File: src/rtl/baby_monitoring_system.sv
// rtl/baby_monitoring_system.sv - three-channel infant sensor threshold monitor with prioritised alert value
module baby_monitoring_system #(
  parameter logic [7:0] HR_MIN          = 8'd60,
  parameter logic [7:0] HR_MAX          = 8'd120,
  parameter logic [7:0] TEMP_MIN        = 8'd85,
  parameter logic [7:0] TEMP_MAX        = 8'd100,
  parameter int         NO_MOTION_COUNT = 1
) (
  input  logic       clk,
  input  logic       reset,
  input  logic [7:0] heartbeat_data,
  input  logic       heartbeat_valid,
  input  logic [7:0] temperature_data,
  input  logic       temperature_valid,
  input  logic [7:0] motion_data,
  input  logic       motion_valid,
  output logic [7:0] alert_data,
  output logic       heartbeat_alert,
  output logic       temperature_alert,
  output logic       motion_alert
);

  // Widened so that zero_cnt + 1 never wraps before the threshold compare.
  localparam logic [8:0] NO_MOTION_THRESH = 9'(NO_MOTION_COUNT);

  logic [7:0] hb_last_q, hb_last_d;
  logic [7:0] temp_last_q, temp_last_d;
  logic [7:0] mot_last_q, mot_last_d;
  logic [7:0] zero_cnt_q, zero_cnt_d;
  logic       hb_alert_q, hb_alert_d;
  logic       temp_alert_q, temp_alert_d;
  logic       mot_alert_q, mot_alert_d;
  logic [8:0] zero_cnt_next;

  // Per-channel next state: each channel only moves on its own valid strobe.
  always_comb begin
    hb_last_d     = hb_last_q;
    temp_last_d   = temp_last_q;
    mot_last_d    = mot_last_q;
    zero_cnt_d    = zero_cnt_q;
    hb_alert_d    = hb_alert_q;
    temp_alert_d  = temp_alert_q;
    mot_alert_d   = mot_alert_q;
    zero_cnt_next = {1'b0, zero_cnt_q} + 9'd1;

    if (heartbeat_valid) begin
      hb_last_d  = heartbeat_data;
      hb_alert_d = (heartbeat_data < HR_MIN) || (heartbeat_data > HR_MAX);
    end

    if (temperature_valid) begin
      temp_last_d  = temperature_data;
      temp_alert_d = (temperature_data < TEMP_MIN) || (temperature_data > TEMP_MAX);
    end

    if (motion_valid) begin
      mot_last_d = motion_data;
      if (motion_data == 8'd0) begin
        zero_cnt_d  = (zero_cnt_q == 8'hFF) ? 8'hFF : zero_cnt_next[7:0];
        mot_alert_d = (zero_cnt_next >= NO_MOTION_THRESH);
      end else begin
        zero_cnt_d  = 8'd0;
        mot_alert_d = 1'b0;
      end
    end
  end

  // State registers; reset wins over any sample presented in the same cycle.
  always_ff @(posedge clk) begin
    if (reset) begin
      hb_last_q    <= 8'd0;
      temp_last_q  <= 8'd0;
      mot_last_q   <= 8'd0;
      zero_cnt_q   <= 8'd0;
      hb_alert_q   <= 1'b0;
      temp_alert_q <= 1'b0;
      mot_alert_q  <= 1'b0;
    end else begin
      hb_last_q    <= hb_last_d;
      temp_last_q  <= temp_last_d;
      mot_last_q   <= mot_last_d;
      zero_cnt_q   <= zero_cnt_d;
      hb_alert_q   <= hb_alert_d;
      temp_alert_q <= temp_alert_d;
      mot_alert_q  <= mot_alert_d;
    end
  end

  assign heartbeat_alert   = hb_alert_q;
  assign temperature_alert = temp_alert_q;
  assign motion_alert      = mot_alert_q;

  // Alert value is taken from registered state only, heartbeat first.
  assign alert_data = hb_alert_q   ? hb_last_q   :
                      temp_alert_q ? temp_last_q :
                      mot_alert_q  ? mot_last_q  : 8'd0;

endmodule

File: config.mk
export PLATFORM = asap7
export DESIGN_NAME = baby_monitoring_system
export DESIGN_NICKNAME = d
export VERILOG_FILES = /design/src/rtl/baby_monitoring_system.sv
export SDC_FILE = /design/constraint.sdc
export NUM_CORES = 1
export LEC_CHECK = 0
export BUFFER_PORTS_ARGS = -buffer_cell BUFx2_ASAP7_75t_R
export CAP_MARGIN = 15
export CORE_MARGIN = 0.75
export CORE_UTILIZATION = 35
export CORNER = BC
export CTS_CLUSTER_SIZE = 20
export DETAILED_ROUTE_END_ITERATION = 12
export PLACE_DENSITY_LB_ADDON = 0.08
export SYNTH_ARGS = -nofsm -noshare
export SYNTH_HDL_FRONTEND = slang
export SYNTH_SLANG_ARGS = --single-unit
File: constraint.sdc
# times in ps, capacitances in fF
create_clock -name clk -period 210 [get_ports clk]
set_clock_uncertainty 20 [all_clocks]
set_input_delay 31.5 -clock clk [delete_from_list [all_inputs] [get_ports clk]]
set_output_delay 31.5 -clock clk [all_outputs]
set_load 5 [all_outputs]
* Word level (Yosys, flattened, before mapping) *
Index checks and enable logic that the tools add are counted.

storage, ports and cells
  flip-flop bits (word level) = 35

cells by class
  equal/unequal tests = 1
  reductions and logical operators = 3
  mux-type cells = 6
  add/subtract/negate cells = 1
  order comparisons = 5

operators with widths
  operator             count
  $mux 8               5
  $gt 8x7->1 const B   2
  $add 8x1->9 const B  1
  $ge 9x1->1 const B   1
  $eq 8x8->1 const B   1
  $logic_not 8->1      1
  $lt 8x6->1 const B   1
  $lt 8x7->1 const B   1
  $logic_or 1x1->1     2
  $mux 1               1

* Depth between registers and ports, before layout *
Gate-level depths: netlist of the first run.

  depth in word-level cells = 3
  mapped depth = 4
  depth with buffers taken out = 4

* Least setup slack after synthesis of the first run *
No wires, ideal clock.

  path type = register -> output
  start = register mot_alert_q, in the netlist motion_alert
  end = output alert_data[0]
  cell stages (with the launch flop) = 5
  slack = 34.2 ps
  arrival = 124.3 ps
  cells stage by stage = DFFHQNx1 INVx1 NAND2x1 OA211x2 AOI21x1

between the ends
  longest elaborated chain between the ends = 3

RTL lines
  element                 line  RTL
  start, declared         32    logic mot_alert_q, mot_alert_d;
  start signal, assigned  85    mot_alert_q <= mot_alert_d;
  $mux 8                  96    mot_alert_q ? mot_last_q : 8'd0;
  $mux 8                  95    temp_alert_q ? temp_last_q :
  $mux 8                  94    assign alert_data = hb_alert_q ? hb_last_q :
  end, declared           17    output logic [7:0] alert_data,

No other way between the ends.

* Worst setup path after layout of the first run *
  start = register temp_alert_q, in the netlist temperature_alert
  end = output alert_data[2]

between the ends
  longest elaborated chain between the ends = 2

RTL lines
  element                 line  RTL
  start, declared         31    logic temp_alert_q, temp_alert_d;
  start signal, assigned  84    temp_alert_q <= temp_alert_d;
  $mux 8                  95
  $mux 8                  94

No other way between the ends.

==> results.md, run 1 <==
Global routing:
- Entering global routing, the biggest net connects 25 pins.
- The via count of the first global-routing pass is 1,528.
- For this run, the total global-route usage over all layers was measured as 0.0650.
- The wire length of the first global-routing pass is ~630 um.
- Summed over all layers, the global routing overflow is 0.

Timing:
- The count of final hold-check violations is 0.
- Setup violations remaining at the end of the flow were counted as 8.
- After layout, the worst setup slack is -18.4 ps.
- Measured against its own limit, the worst slew margin works out to 0.707.
- At the pin with the least slew margin, the transition time is about 94 ps.
- Dividing the final minimum period by the clock period gives 1.09.
- The final critical delay including setup and external delays is 228 ps.
- Setup repair after global routing could not meet its margin everywhere.
- Static timing analysis puts the maximum clock frequency at approximately 4400 MHz.
- The number of pins exceeding their max-slew limit in the final report is 0.

Logic synthesis:
- The number of synthesis warnings is 1.
- Sorting the synthesized cells by area gives the leading types as DFFHQNx1_ASAP7_75t_R, OA211x2_ASAP7_75t_R, NAND2x1_ASAP7_75t_R, AOI21x1_ASAP7_75t_R, OR2x2_ASAP7_75t_R.
- When the netlist entered floorplanning its net count stood at 163.
- The count of cell types in the netlist is 19.
- Of the post-synthesis cell area, the dominant cell type holds 0.431.
- The biggest area contributor in the post-synthesis netlist is DFFHQNx1_ASAP7_75t_R.
- The combined area of all synthesized cells is 18.3 um^2.
- The post-synthesis sequential element count is 27.
- Of the synthesized area, sequential elements account for 0.431.
- Synthesis produced ~130 cells.
- Dividing the synthesized area by the synthesized cell count gives between 0.1 and 0.15 um^2.

Floorplan:
- In this run the standard cell core region covers roughly 50 um^2.
- The total I/O pin count is 40.
- The height of the die is 8.72 um.
- The die covers 76.1 um^2.
- The chip width is 8.72 um.
- The effective utilization at floorplan is 0.362.
- The row count is 26.

Worst setup path:
- The critical path arrival is roughly 180 ps.
- The maximum net fanout on the critical path is 5.
- The kind of launch point of the worst setup path is a flip-flop.
- The setup check on the worst reg-to-reg path leaves a slack of between 70 and 80 ps.
- At the worst endpoint, the required time is 159 ps.
- The type of the worst setup path is flip-flop to output pin.
- STA classifies the critical path endpoint as an output pin.

Drt:
- In the detailed route, the total length drawn on M3 is about 190 um.
- Dividing the detail-routed via count by the number of cells gives roughly 6.
- The aggregate routed wire length is 378 um.
- The first detailed-routing pass took 2 iterations.
- In the detailed route, the total length drawn on M4 is ~20 um.
- In the final routing, the length of wire on M2 measures 149 um.
- The count of nets left with antenna violations after detail routing is 0.
- For this block, the initial DRC count from the detailed router was 29.
- Summing over every cut layer, the via total after detailed routing is around 1,500.
- The residual DRC count is 0.
- The routed length per instance is between 1 and 1.5 um.

Placed design:
- The post-placement worst setup slack is roughly 10 ps.
- At the end of routability-driven placement, the weighted congestion stood at roughly 0.55.
- In this run the tool buffered the top-level ports with 39 buffer cells.
- The post-DP HPWL is 285 um.
- The placed cell count is 218.
- The cell area after placement is around 22 um^2.

Pwr:
- The part of the total power dissipated in sequential elements is 0.524.
- The largest vdd supply drop is between 3 and 4 mV.
- After layout, the design draws a total of roughly 0.41 mW.
- Cell internal power was estimated by the tool at slightly below 0.3 mW.
- The switching power as a share of total power is 0.293.
- The share of total power dissipated in combinational logic is 0.271.
- For this design the ratio of total power to cell area is 16,300 mW/mm^2.
- The leakage power summed over all cells is between 10 and 15 nW.
- In this run the power spent charging and discharging nets is roughly 0.12 mW.
- The clock group share of total power is 0.204.

Finish:
- From synthesis to final layout, the design area changed by 38.9%.
- The number of standard cells in the final layout excluding fillers is 259.
- 0 antenna diodes ended up in the layout.
- The finished cells cover 25.4 um^2.
- The post-route core utilization is 0.503.
- In the final layout, the share of cells above drive strength 1 is 0.633.
- The final net count is about 240.

Clock network:
- The insertion delay to the later sink of the worst-skew pair is roughly 38 ps.
- CTS placed an instance of BUFx2_ASAP7_75t_R at the clock tree root.
- The clock-pin slew reported for the worst setup and hold paths after clock tree synthesis is 34 ps.
- No sink is reached through more buffers than the 2 on the longest clock path.
- The H-tree depth is 1.
- The clock tree from TritonCTS is built.
- The clock net in this run drives a total of 27 sinks.
- The number of buffers inserted during clock tree synthesis is 3.

Run status:
- The checks that failed: setup timing.
- The run finished, with violations left.

Flow run:
- The number of maximum-capacitance constraint violations is 0.

Min path:
- The class of the tightest hold or removal check is primary input to flip-flop.
[worst max-delay path: stages (launching register included)]
cell	delay, ps
DFFHQNx2_ASAP7_75t_R	49
BUFx3_ASAP7_75t_R	19
OR2x2_ASAP7_75t_R	17
OA211x2_ASAP7_75t_R	26
AOI21x1_ASAP7_75t_R	9
BUFx3_ASAP7_75t_R	18
[power by group through the flow]
stage	sequential [mW]	combinational [mW]	clock [mW]
floorplan	0.221	0.0685	0
detailed placement	0.225	0.0920	0
finish	0.217	0.112	0.0844
global route	0.218	0.118	0.0908
global placement	0.225	0.0916	0
CTS	0.217	0.113	0.0866
[sequential cells by signal, summed over array words and instances (netlist names)]
name / flops
heartbeat_alert: 1
hb_last_q: 8
mot_last_q: 8
temp_last_q: 8
motion_alert: 1
temperature_alert: 1
[logic make-up (layout without fill, tap and decap cells)]
group | after synthesis | after routing | synth area share
compound gates | 47 | 47 | 0.303
buf+inv | 18 | 91 | 0.0575
flops | 27 | 27 | 0.431
simple gates | 42 | 42 | 0.208
[what timing repair did]
action,in CTS,in global routing
setup endpoints to repair,8,9
resized for setup,11,1
hold endpoints to repair,27,0
setup buffers,4,0
hold buffers,33,0
[layer usage]
| metal | GRT usage | part of all wire | vias up |
|---|---|---|---|
| M3 | 0.140 | 0.51 | 63 |
| M7 | 0 | 0 | - |
| M1 | - | - | 626 |
| M6 | 0 | 0 | 0 |
| M4 | 0.0183 | 0.053 | 24 |
| M5 | 0.0248 | 0.037 | 0 |
| M2 | 0.131 | 0.39 | 819 |
[per-stage QoR]
stage | setup TNS (ps) | hold slack [ps]
2_1_floorplan | 0 | 6.23
3_3_place_gp | 0 | 22.8
3_5_place_dp | 0 | 22.7
4_1_cts | -146 | 2.25
5_1_grt | -194 | 1.18
6_report | -139 | 3.12
[worst paths after layout]
| check | from | to | cells after the start |
|---|---|---|---|
| setup / recovery | temperature_alert$_SDFFE_PP0P_ | alert_data[2] | 5 |
| hold / removal | temperature_data[1] | temp_last_q[1]$_SDFFE_PP0P_ | 3 |
| setup reg to reg | heartbeat_alert$_SDFFE_PP0P_ | heartbeat_alert$_SDFFE_PP0P_ | 2 |
| hold reg to reg | mot_last_q[7]$_SDFFE_PP0P_ | mot_last_q[7]$_SDFFE_PP0P_ | 2 |
[layout by cell type, fill, tap and decap left out]
cell	netlist	final
AND3x1_ASAP7_75t_R	1	1
DFFHQNx2_ASAP7_75t_R	0	2
AOI221x1_ASAP7_75t_R	1	1
OR5x1_ASAP7_75t_R	1	1
OR3x1_ASAP7_75t_R	1	1
OA211x2_ASAP7_75t_R	32	32
INVx2_ASAP7_75t_R	4	4
OAI21x1_ASAP7_75t_R	2	2
OR4x1_ASAP7_75t_R	3	3
NAND2x1_ASAP7_75t_R	23	22
AND4x2_ASAP7_75t_R	1	1
AND5x1_ASAP7_75t_R	1	1
OR2x2_ASAP7_75t_R	10	10
NAND2x2_ASAP7_75t_R	0	1
BUFx3_ASAP7_75t_R	0	12
AO21x1_ASAP7_75t_R	1	1
DFFHQNx1_ASAP7_75t_R	27	25
OA21x2_ASAP7_75t_R	1	1
INVx1_ASAP7_75t_R	7	7
BUFx2_ASAP7_75t_R	7	68
NOR2x1_ASAP7_75t_R	1	1
AOI21x1_ASAP7_75t_R	10	10
[Yosys cell counts]
library cell / instances
AND3x1_ASAP7_75t_R: 1
AND4x2_ASAP7_75t_R: 1
AND5x1_ASAP7_75t_R: 1
AO21x1_ASAP7_75t_R: 1
AOI21x1_ASAP7_75t_R: 10
AOI221x1_ASAP7_75t_R: 1
BUFx2_ASAP7_75t_R: 7
DFFHQNx1_ASAP7_75t_R: 27
INVx1_ASAP7_75t_R: 7
INVx2_ASAP7_75t_R: 4
NAND2x1_ASAP7_75t_R: 23
NOR2x1_ASAP7_75t_R: 1
OA211x2_ASAP7_75t_R: 32
OA21x2_ASAP7_75t_R: 1
OAI21x1_ASAP7_75t_R: 2
OR2x2_ASAP7_75t_R: 10
OR3x1_ASAP7_75t_R: 1
OR4x1_ASAP7_75t_R: 3
OR5x1_ASAP7_75t_R: 1
[final cells by class]
class | count | area [um^2]
clock buffers | 4 | 0.292
fillers | 287 | 25.1
inverters | 11 | 0.539
multi-input cells | 89 | 9.39
flip-flops and latches | 27 | 7.90
well taps | 52 | 1.52
repair buffers | 76 | 5.72
Note: power is estimated with default switching activity, not from simulation.
==> run 2: changes to the inputs <==
--- a/config.mk
+++ b/config.mk
@@ -12,6 +12,7 @@
 export CORNER = BC
 export CTS_CLUSTER_SIZE = 20
 export DETAILED_ROUTE_END_ITERATION = 12
+export GPL_TIMING_DRIVEN = 0
 export PLACE_DENSITY_LB_ADDON = 0.08
 export SYNTH_ARGS = -nofsm -noshare
 export SYNTH_HDL_FRONTEND = slang
==> constraint.sdc (replaced) <==
# times in ps, capacitances in fF
create_clock -name clk -period 290 [get_ports clk]
set_clock_uncertainty 20 [all_clocks]
set_input_delay 43.5 -clock clk [delete_from_list [all_inputs] [get_ports clk]]
set_output_delay 43.5 -clock clk [all_outputs]
set_load 5 [all_outputs]
==> run 2 against run 1 <==
Compared with the run above: the run now ends clean; via count fell by 7.0%; final cell count fell by 10%; design area fell by 8.2%; clock power fell by 4.0%; critical path depth did not move; power fell by 25%; sequential power fell by 28%; largest power group unchanged; highest routed layer unchanged.
==> results.md, run 2 (synthesis gave the netlist of run 1 again) <==
Clock network:
- The number of buffers inserted during clock tree synthesis is 3.
- The maximum buffer depth of the clock tree is 2.
- The H-tree depth is 1.
- Buffers added to address setup during post-CTS repair amount to 0.
- For this design, the sink count on the clock tree is 27.
- Clock latency on the worst-skew pair, taken at its later pin, is 37 ps.
- The root buffer cell chosen for the clock tree is BUFx2_ASAP7_75t_R.
- The number of hold buffers added after CTS was 3.
- After clock tree synthesis, the repair step resized 0 gates.
- TritonCTS built the clock tree.
- Clock-pin slew was measured on the worst setup and hold paths at roughly 35 ps.

Placed design:
- The post-placement worst setup slack is ~83 ps.
- After legalization and detailed placement, the total HPWL measured about 300 um.
- During placement, the flow inserted port buffers numbering 39.
- The cell area after placement is ~23 um^2.
- The placer's final routability congestion estimate is between 0.5 and 0.6.
- After detailed placement, the design holds a cell count of ~230.

Worst setup path:
- The critical path arrival is roughly 190 ps.
- The type of the worst setup path is flip-flop to output pin.
- The worst setup path is launched from a flip-flop.
- The count of cells along the worst register-to-register path is 3.
- The maximum net fanout on the critical path is 10.
- Data on the critical path is required at its endpoint by 227 ps.
- The category of the worst setup path capture point is an output pin.

Finish:
- The finished layout holds 232 standard cells, fillers aside.
- For this run, the share of the core covered by cells in the final layout is 0.462.
- Of the cells placed in the final design, the portion with a size suffix greater than 1 is 0.561.
- The repair_antennas step left the layout with diodes totalling 0.
- The largest registers in the layout are hb_last_q: 8 flops, mot_last_q: 8 flops, temp_last_q: 8 flops.
- In the final design database the tool counted 210 nets.
- The number of fill cells in the layout is between 200 and 300.
- The commonest non-fill, non-tap cell in the layout is BUFx2_ASAP7_75t_R.
- In the layout the commonest cells are BUFx2_ASAP7_75t_R, OA211x2_ASAP7_75t_R, DFFHQNx1_ASAP7_75t_R.
- The final instance area is around 23 um^2.
- The area growth from synthesis to final layout is 27.6%.

Global routing:
- The via count of the first global-routing pass was around 1,500.
- Entering global routing, the biggest net connects 16 pins.
- The wire length of the first global-routing pass is just over 600 um.
- The overall routing resource usage is 0.0631.
- The sum of overflow across all layers after global routing is 0.

Timing:
- The worst hold-check slack is roughly 2.2 ps.
- Setup repair after global routing left no endpoint under its margin.
- The count of final hold-check violations came to 0.
- The final period utilization is 0.871.
- The worst-margin pin slew is ~42 ps.
- The worst path in the final design needs a cycle of roughly 250 ps, including I/O delays and setup.
- The sum of negative setup slack is 0 ps.
- The number of setup violations in the final report is 0.
- Measured against its own limit, the worst slew margin works out to 0.870.
- The final worst slack is between 30 and 40 ps.
- The fmax is about 4000 MHz.
- The number of pins exceeding their max-slew limit in the final report was 0.

Drt:
- The number of detailed-route iterations in the first pass is 3.
- The M2 routed wirelength after detailed routing is approximately 140 um.
- The routed design has between 300 and 400 um of wire.
- Once detail routing completed, the nets flagged for antenna violations numbered 0.
- The via-per-instance ratio is 6.14.
- The M4 layer wire length in the routed design is ~25 um.
- The total length of routed M3 wires is about 190 um.
- The number of DRC violations after detailed-routing iteration 0 is 25.
- The routed length per instance is about 1.6 um.
- The detailed router placed roughly 1,400 vias in this run.
- For this run, design rule violations remaining after detail routing come to 0.

Run status:
- The run finished with clean final reports.

Min path:
- The min-delay analysis places its worst path in the category primary input to flip-flop.
- The depth of the worst hold-timing path is 3.

Pwr:
- The leakage power summed over all cells is 13.2 nW.
- IR analysis of the VDD net gives a maximum drop of approximately 2.6 mV.
- In this run the power density over the cells is approximately 13,000 mW/mm^2.
- Total power for the finished layout comes to roughly 0.31 mW.

Floorplan:
- The floorplan die area is 76.1 um^2.
- The die is slightly below 9 um tall.
- The floorplan step set the die width to between 8 and 9 um.
- The total I/O pin count is 40.
- For this configuration, the core starts out at a cell density of 0.362.
- The row count is 26.
- The placeable core region is ~50 um^2.

Flow run:
- The number of maximum-capacitance constraint violations is 0.
==> run 2: final timing paths <==
kind,startpoint,endpoint,slack [ps]
max,temperature_alert$_SDFFE_PP0P_,alert_data[0],38
min,motion_data[1],motion_alert$_SDFFE_PP0P_,2
max reg2reg,heartbeat_alert$_SDFFE_PP0P_,heartbeat_alert$_SDFFE_PP0P_,151
min reg2reg,motion_alert$_SDFFE_PP0P_,motion_alert$_SDFFE_PP0P_,28
==> run 2: power by group <==
part / switching, mW / leakage (nW) / internal [mW]
combinational: 0.0363 / 8.47 / 0.0350
clock: 0.0432 / 0.359 / 0.0378
sequential: 0.00673 / 4.32 / 0.149
total: 0.0862 / 13.2 / 0.222
==> run 2: cell type report <==
| type | instances | area [um^2] | area share |
|---|---|---|---|
| Multi-Input combinational cell | 89 | 9.33 | 0.401 |
| Timing Repair Buffer | 42 | 3.06 | 0.131 |
| Sequential cell | 27 | 7.87 | 0.338 |
| Inverter | 11 | 0.539 | 0.0232 |
| Buffer | 7 | 0.510 | 0.0219 |
| Tap cell | 52 | 1.52 | 0.0651 |
| Clock buffer | 4 | 0.452 | 0.0194 |
==> run 2: metal layers <==
metal / share of wire / track usage
M7: 0 / 0
M6: 0 / 0
M5: 0.041 / 0.0231
M4: 0.068 / 0.0177
M3: 0.51 / 0.135
M2: 0.38 / 0.128
==> run 2: critical path: stages (launching register included) <==
cell                  delay [ps]
DFFHQNx1_ASAP7_75t_R          43
BUFx2_ASAP7_75t_R             25
NAND2x1_ASAP7_75t_R           21
OA211x2_ASAP7_75t_R           30
AOI21x1_ASAP7_75t_R           10
BUFx2_ASAP7_75t_R             21
==> run 3: changes to the inputs <==
--- a/config.mk
+++ b/config.mk
@@ -7,6 +7,8 @@
 export LEC_CHECK = 0
 export BUFFER_PORTS_ARGS = -buffer_cell BUFx2_ASAP7_75t_R
 export CAP_MARGIN = 15
+export CELL_PAD_IN_SITES_DETAIL_PLACEMENT = 1
+export CELL_PAD_IN_SITES_GLOBAL_PLACEMENT = 2
 export CORE_MARGIN = 0.75
 export CORE_UTILIZATION = 35
 export CORNER = BC
@@ -14,6 +16,8 @@
 export DETAILED_ROUTE_END_ITERATION = 12
 export GPL_TIMING_DRIVEN = 0
 export PLACE_DENSITY_LB_ADDON = 0.08
+export RECOVER_POWER = 25
+export REMOVE_ABC_BUFFERS = 1
 export SYNTH_ARGS = -nofsm -noshare
 export SYNTH_HDL_FRONTEND = slang
 export SYNTH_SLANG_ARGS = --single-unit
==> run 3 against run 2 <==
Compared with the run above: clock-buffer cell count unchanged; highest routed layer unchanged; sequential power about the same; design area shrank 3.0%; power decreased by 7.2%; largest power group unchanged; core utilization fell by 1.4 points; global-route usage barely moved.
==> results.md, run 3 (synthesis gave the netlist of run 1 again) <==
Drt:
- Dividing the detail-routed via count by the number of cells gives 6.10.
- The M2 routed wirelength after detailed routing is ~150 um.
- The M4 layer wire length in the routed design is 21 um.
- The number of DRC violations after detailed-routing iteration 0 is 22.
- The routed length per instance is 1.67 um.
- The routed layout has ~1,400 vias.
- The count of nets left with antenna violations after detail routing is 0.
- In the detailed route, the total length drawn on M3 is roughly 180 um.
- The number of detailed-route iterations in the first pass is 2.
- The aggregate routed wire length is between 300 and 400 um.
- For this run, design rule violations remaining after detail routing come to 0.

Worst setup path:
- The worst-path cell with the longest stage delay is DFFHQNx1_ASAP7_75t_R.
- The worst setup path is launched from a flip-flop.
- The critical path arrival is between 150 and 200 ps.
- Across all register-to-register paths, the minimum setup slack is approximately 150 ps.
- The category of the worst setup path capture point is an output pin.
- The critical path goes through NAND2x1 > OA211x2 > AOI21x1 > BUFx2.
- The longest individual stage delay on the worst path is roughly 65 ps.
- The required time at the endpoint of the critical path is approximately 230 ps.
- The kind of cell with the highest combined delay along the critical path is flip-flops.
- Of all nets on the critical path, the largest fanout is 11.
- The critical path is of the flip-flop to output pin type.
- The number of buffer and inverter instances along the worst setup path is 1.

Clock network:
- Clock-pin slew was measured on the worst setup and hold paths at approximately 33 ps.
- The maximum buffer depth of the clock tree is 2.
- The number of buffers inserted during clock tree synthesis is 3.
- The post-CTS setup repair buffer count is 0.
- The insertion delay to the later sink of the worst-skew pair is between 30 and 40 ps.
- In this run, post-CTS repair resized a total of 0 instances.
- The H-tree depth is 1.
- CTS saw 27 sinks.
- The tree is rooted in a BUFx2_ASAP7_75t_R.
- TritonCTS built the clock tree.
- The hold buffer count at CTS is 3.

Timing:
- Summed over all failing endpoints, the final setup total negative slack is 0 ps.
- The number of pins exceeding their max-slew limit in the final report was 0.
- Of the available clock period, the critical path in the final layout requires 0.903.
- The tightest slew margin relative to the limit is 0.706.
- The count of final hold-check violations is 0.
- Setup repair after global routing left no endpoint under its margin.
- The number of setup violations in the final report is 0.
- The fmax is roughly 3800 MHz.
- The final critical delay including setup and external delays is approximately 260 ps.
- In the post-route analysis, the smallest setup slack over all paths is between 20 and 30 ps.
- At the pin with the least slew margin, the transition time is 94.2 ps.

Global routing:
- The first global-routing pass estimated 621 um of wire.
- The M3 capacity usage during global routing is 0.127.
- After global routing the overflow that remains totals 0.
- Across every metal layer, demand over resource in global routing totals 0.0633.
- The via count of the first global-routing pass is roughly 1,400.
- M2 is the most crowded layer.
- The largest net degree at the start of global routing is 25.
- In the global route stage, M4 resource usage came out at 0.0225.
- In the global route stage, M2 resource usage came out at 0.130.

Floorplan:
- The floorplan has 26 rows.
- The floorplan step defined a die boundary enclosing between 70 and 80 um^2.
- The initial utilization of the core area, before any placement, comes to 0.362.
- In this run the horizontal extent of the chip is 8.72 um.
- The placeable core region is between 50 and 60 um^2.
- The die is between 8 and 9 um tall.
- The total I/O pin count is 40.

Placed design:
- The post-placement worst setup slack is 73.6 ps.
- The placer's final routability congestion estimate is 0.514.
- The post-DP HPWL is between 300 and 400 um.
- The placed cell count is 218.
- Buffers placed on the I/O ports in this run total 39.

Run status:
- The flow ran to the end, and the final reports show no timing, DRC or antenna violations.

Pwr:
- The cell area power density is ~13,000 mW/mm^2.
- In this run the static leakage power is 12.6 nW.
- The final total power is 0.286 mW.
- The worst-case IR drop observed on VDD is 1.88 mV.

Finish:
- The area growth from synthesis to final layout is 23.7%.
- The final net count is around 200.
- The final antenna diode count is 0.
- Leaving out fill and tap cells, the most frequent cell in the layout is BUFx2_ASAP7_75t_R.
- The number of standard cells in the final layout excluding fillers is 225.
- In the layout the commonest cells are BUFx2_ASAP7_75t_R, OA211x2_ASAP7_75t_R, DFFHQNx1_ASAP7_75t_R.
- Fill cells in the final layout number about 340.
- The largest registers in the layout are hb_last_q: 8 flops, mot_last_q: 8 flops, temp_last_q: 8 flops.
- Of the cells placed in the final design, the portion with a size suffix greater than 1 is 0.532.

Min path:
- The tightest min-delay check is of the primary input to flip-flop type.

Flow run:
- The number of maximum-capacitance constraint violations is 0.
==> run 3: cell types whose count changed in the layout (fill, tap and decap cells not counted), sizes merged <==
cell / before / now
BUF: 53 / 46
==> run 3: per-layer routing <==
layer | vias up | share of wire
M7 | - | 0
M6 | 0 | 0
M5 | 0 | 0.056
M4 | 28 | 0.056
M3 | 58 | 0.47
M2 | 728 | 0.41
M1 | 558 | -
==> run 3: final cells by class <==
type / count / area (um^2) / area share
multi-input cells: 89 / 9.33 / 0.413
flip-flops and latches: 27 / 7.87 / 0.349
repair buffers: 42 / 3.06 / 0.136
well taps: 52 / 1.52 / 0.0671
clock buffers: 4 / 0.292 / 0.0129
inverters: 11 / 0.510 / 0.0226
==> run 3: stage by stage <==
stage | cell area [um^2] | util | hold slack, ps
final | 22.6 | 0.448 | 2.18
after global routing | 22.6 | 0.448 | 1.63
after CTS | 22.6 | 0.449 | 2.78
after detailed placement | 22.1 | 0.438 | 25.9
after global placement | 22.1 | 0.438 | 24.8
after floorplan | 17.7 | - | 18.2
==> run 3: worst paths after layout <==
kind | startpoint | endpoint | cells after the start
max reg2reg | heartbeat_alert$_SDFFE_PP0P_ | heartbeat_alert$_SDFFE_PP0P_ | 2
min reg2reg | motion_alert$_SDFFE_PP0P_ | motion_alert$_SDFFE_PP0P_ | 2
max | temperature_alert$_SDFFE_PP0P_ | alert_data[6] | 4
min | reset | motion_alert$_SDFFE_PP0P_ | 3
==> run 3: worst min-delay path: stages <==
cell,delay [ps]
BUFx2_ASAP7_75t_R,10
BUFx2_ASAP7_75t_R,15
AOI21x1_ASAP7_75t_R,6
==> run 3: power breakdown <==
part           leakage [nW]  switching (mW)  total [mW]  internal (mW)
Combinational          8.11          0.0335      0.0673         0.0337
Sequential             4.32         0.00889       0.158          0.149
Clock                 0.174          0.0422      0.0608         0.0186
Total                  12.6          0.0846       0.286          0.201
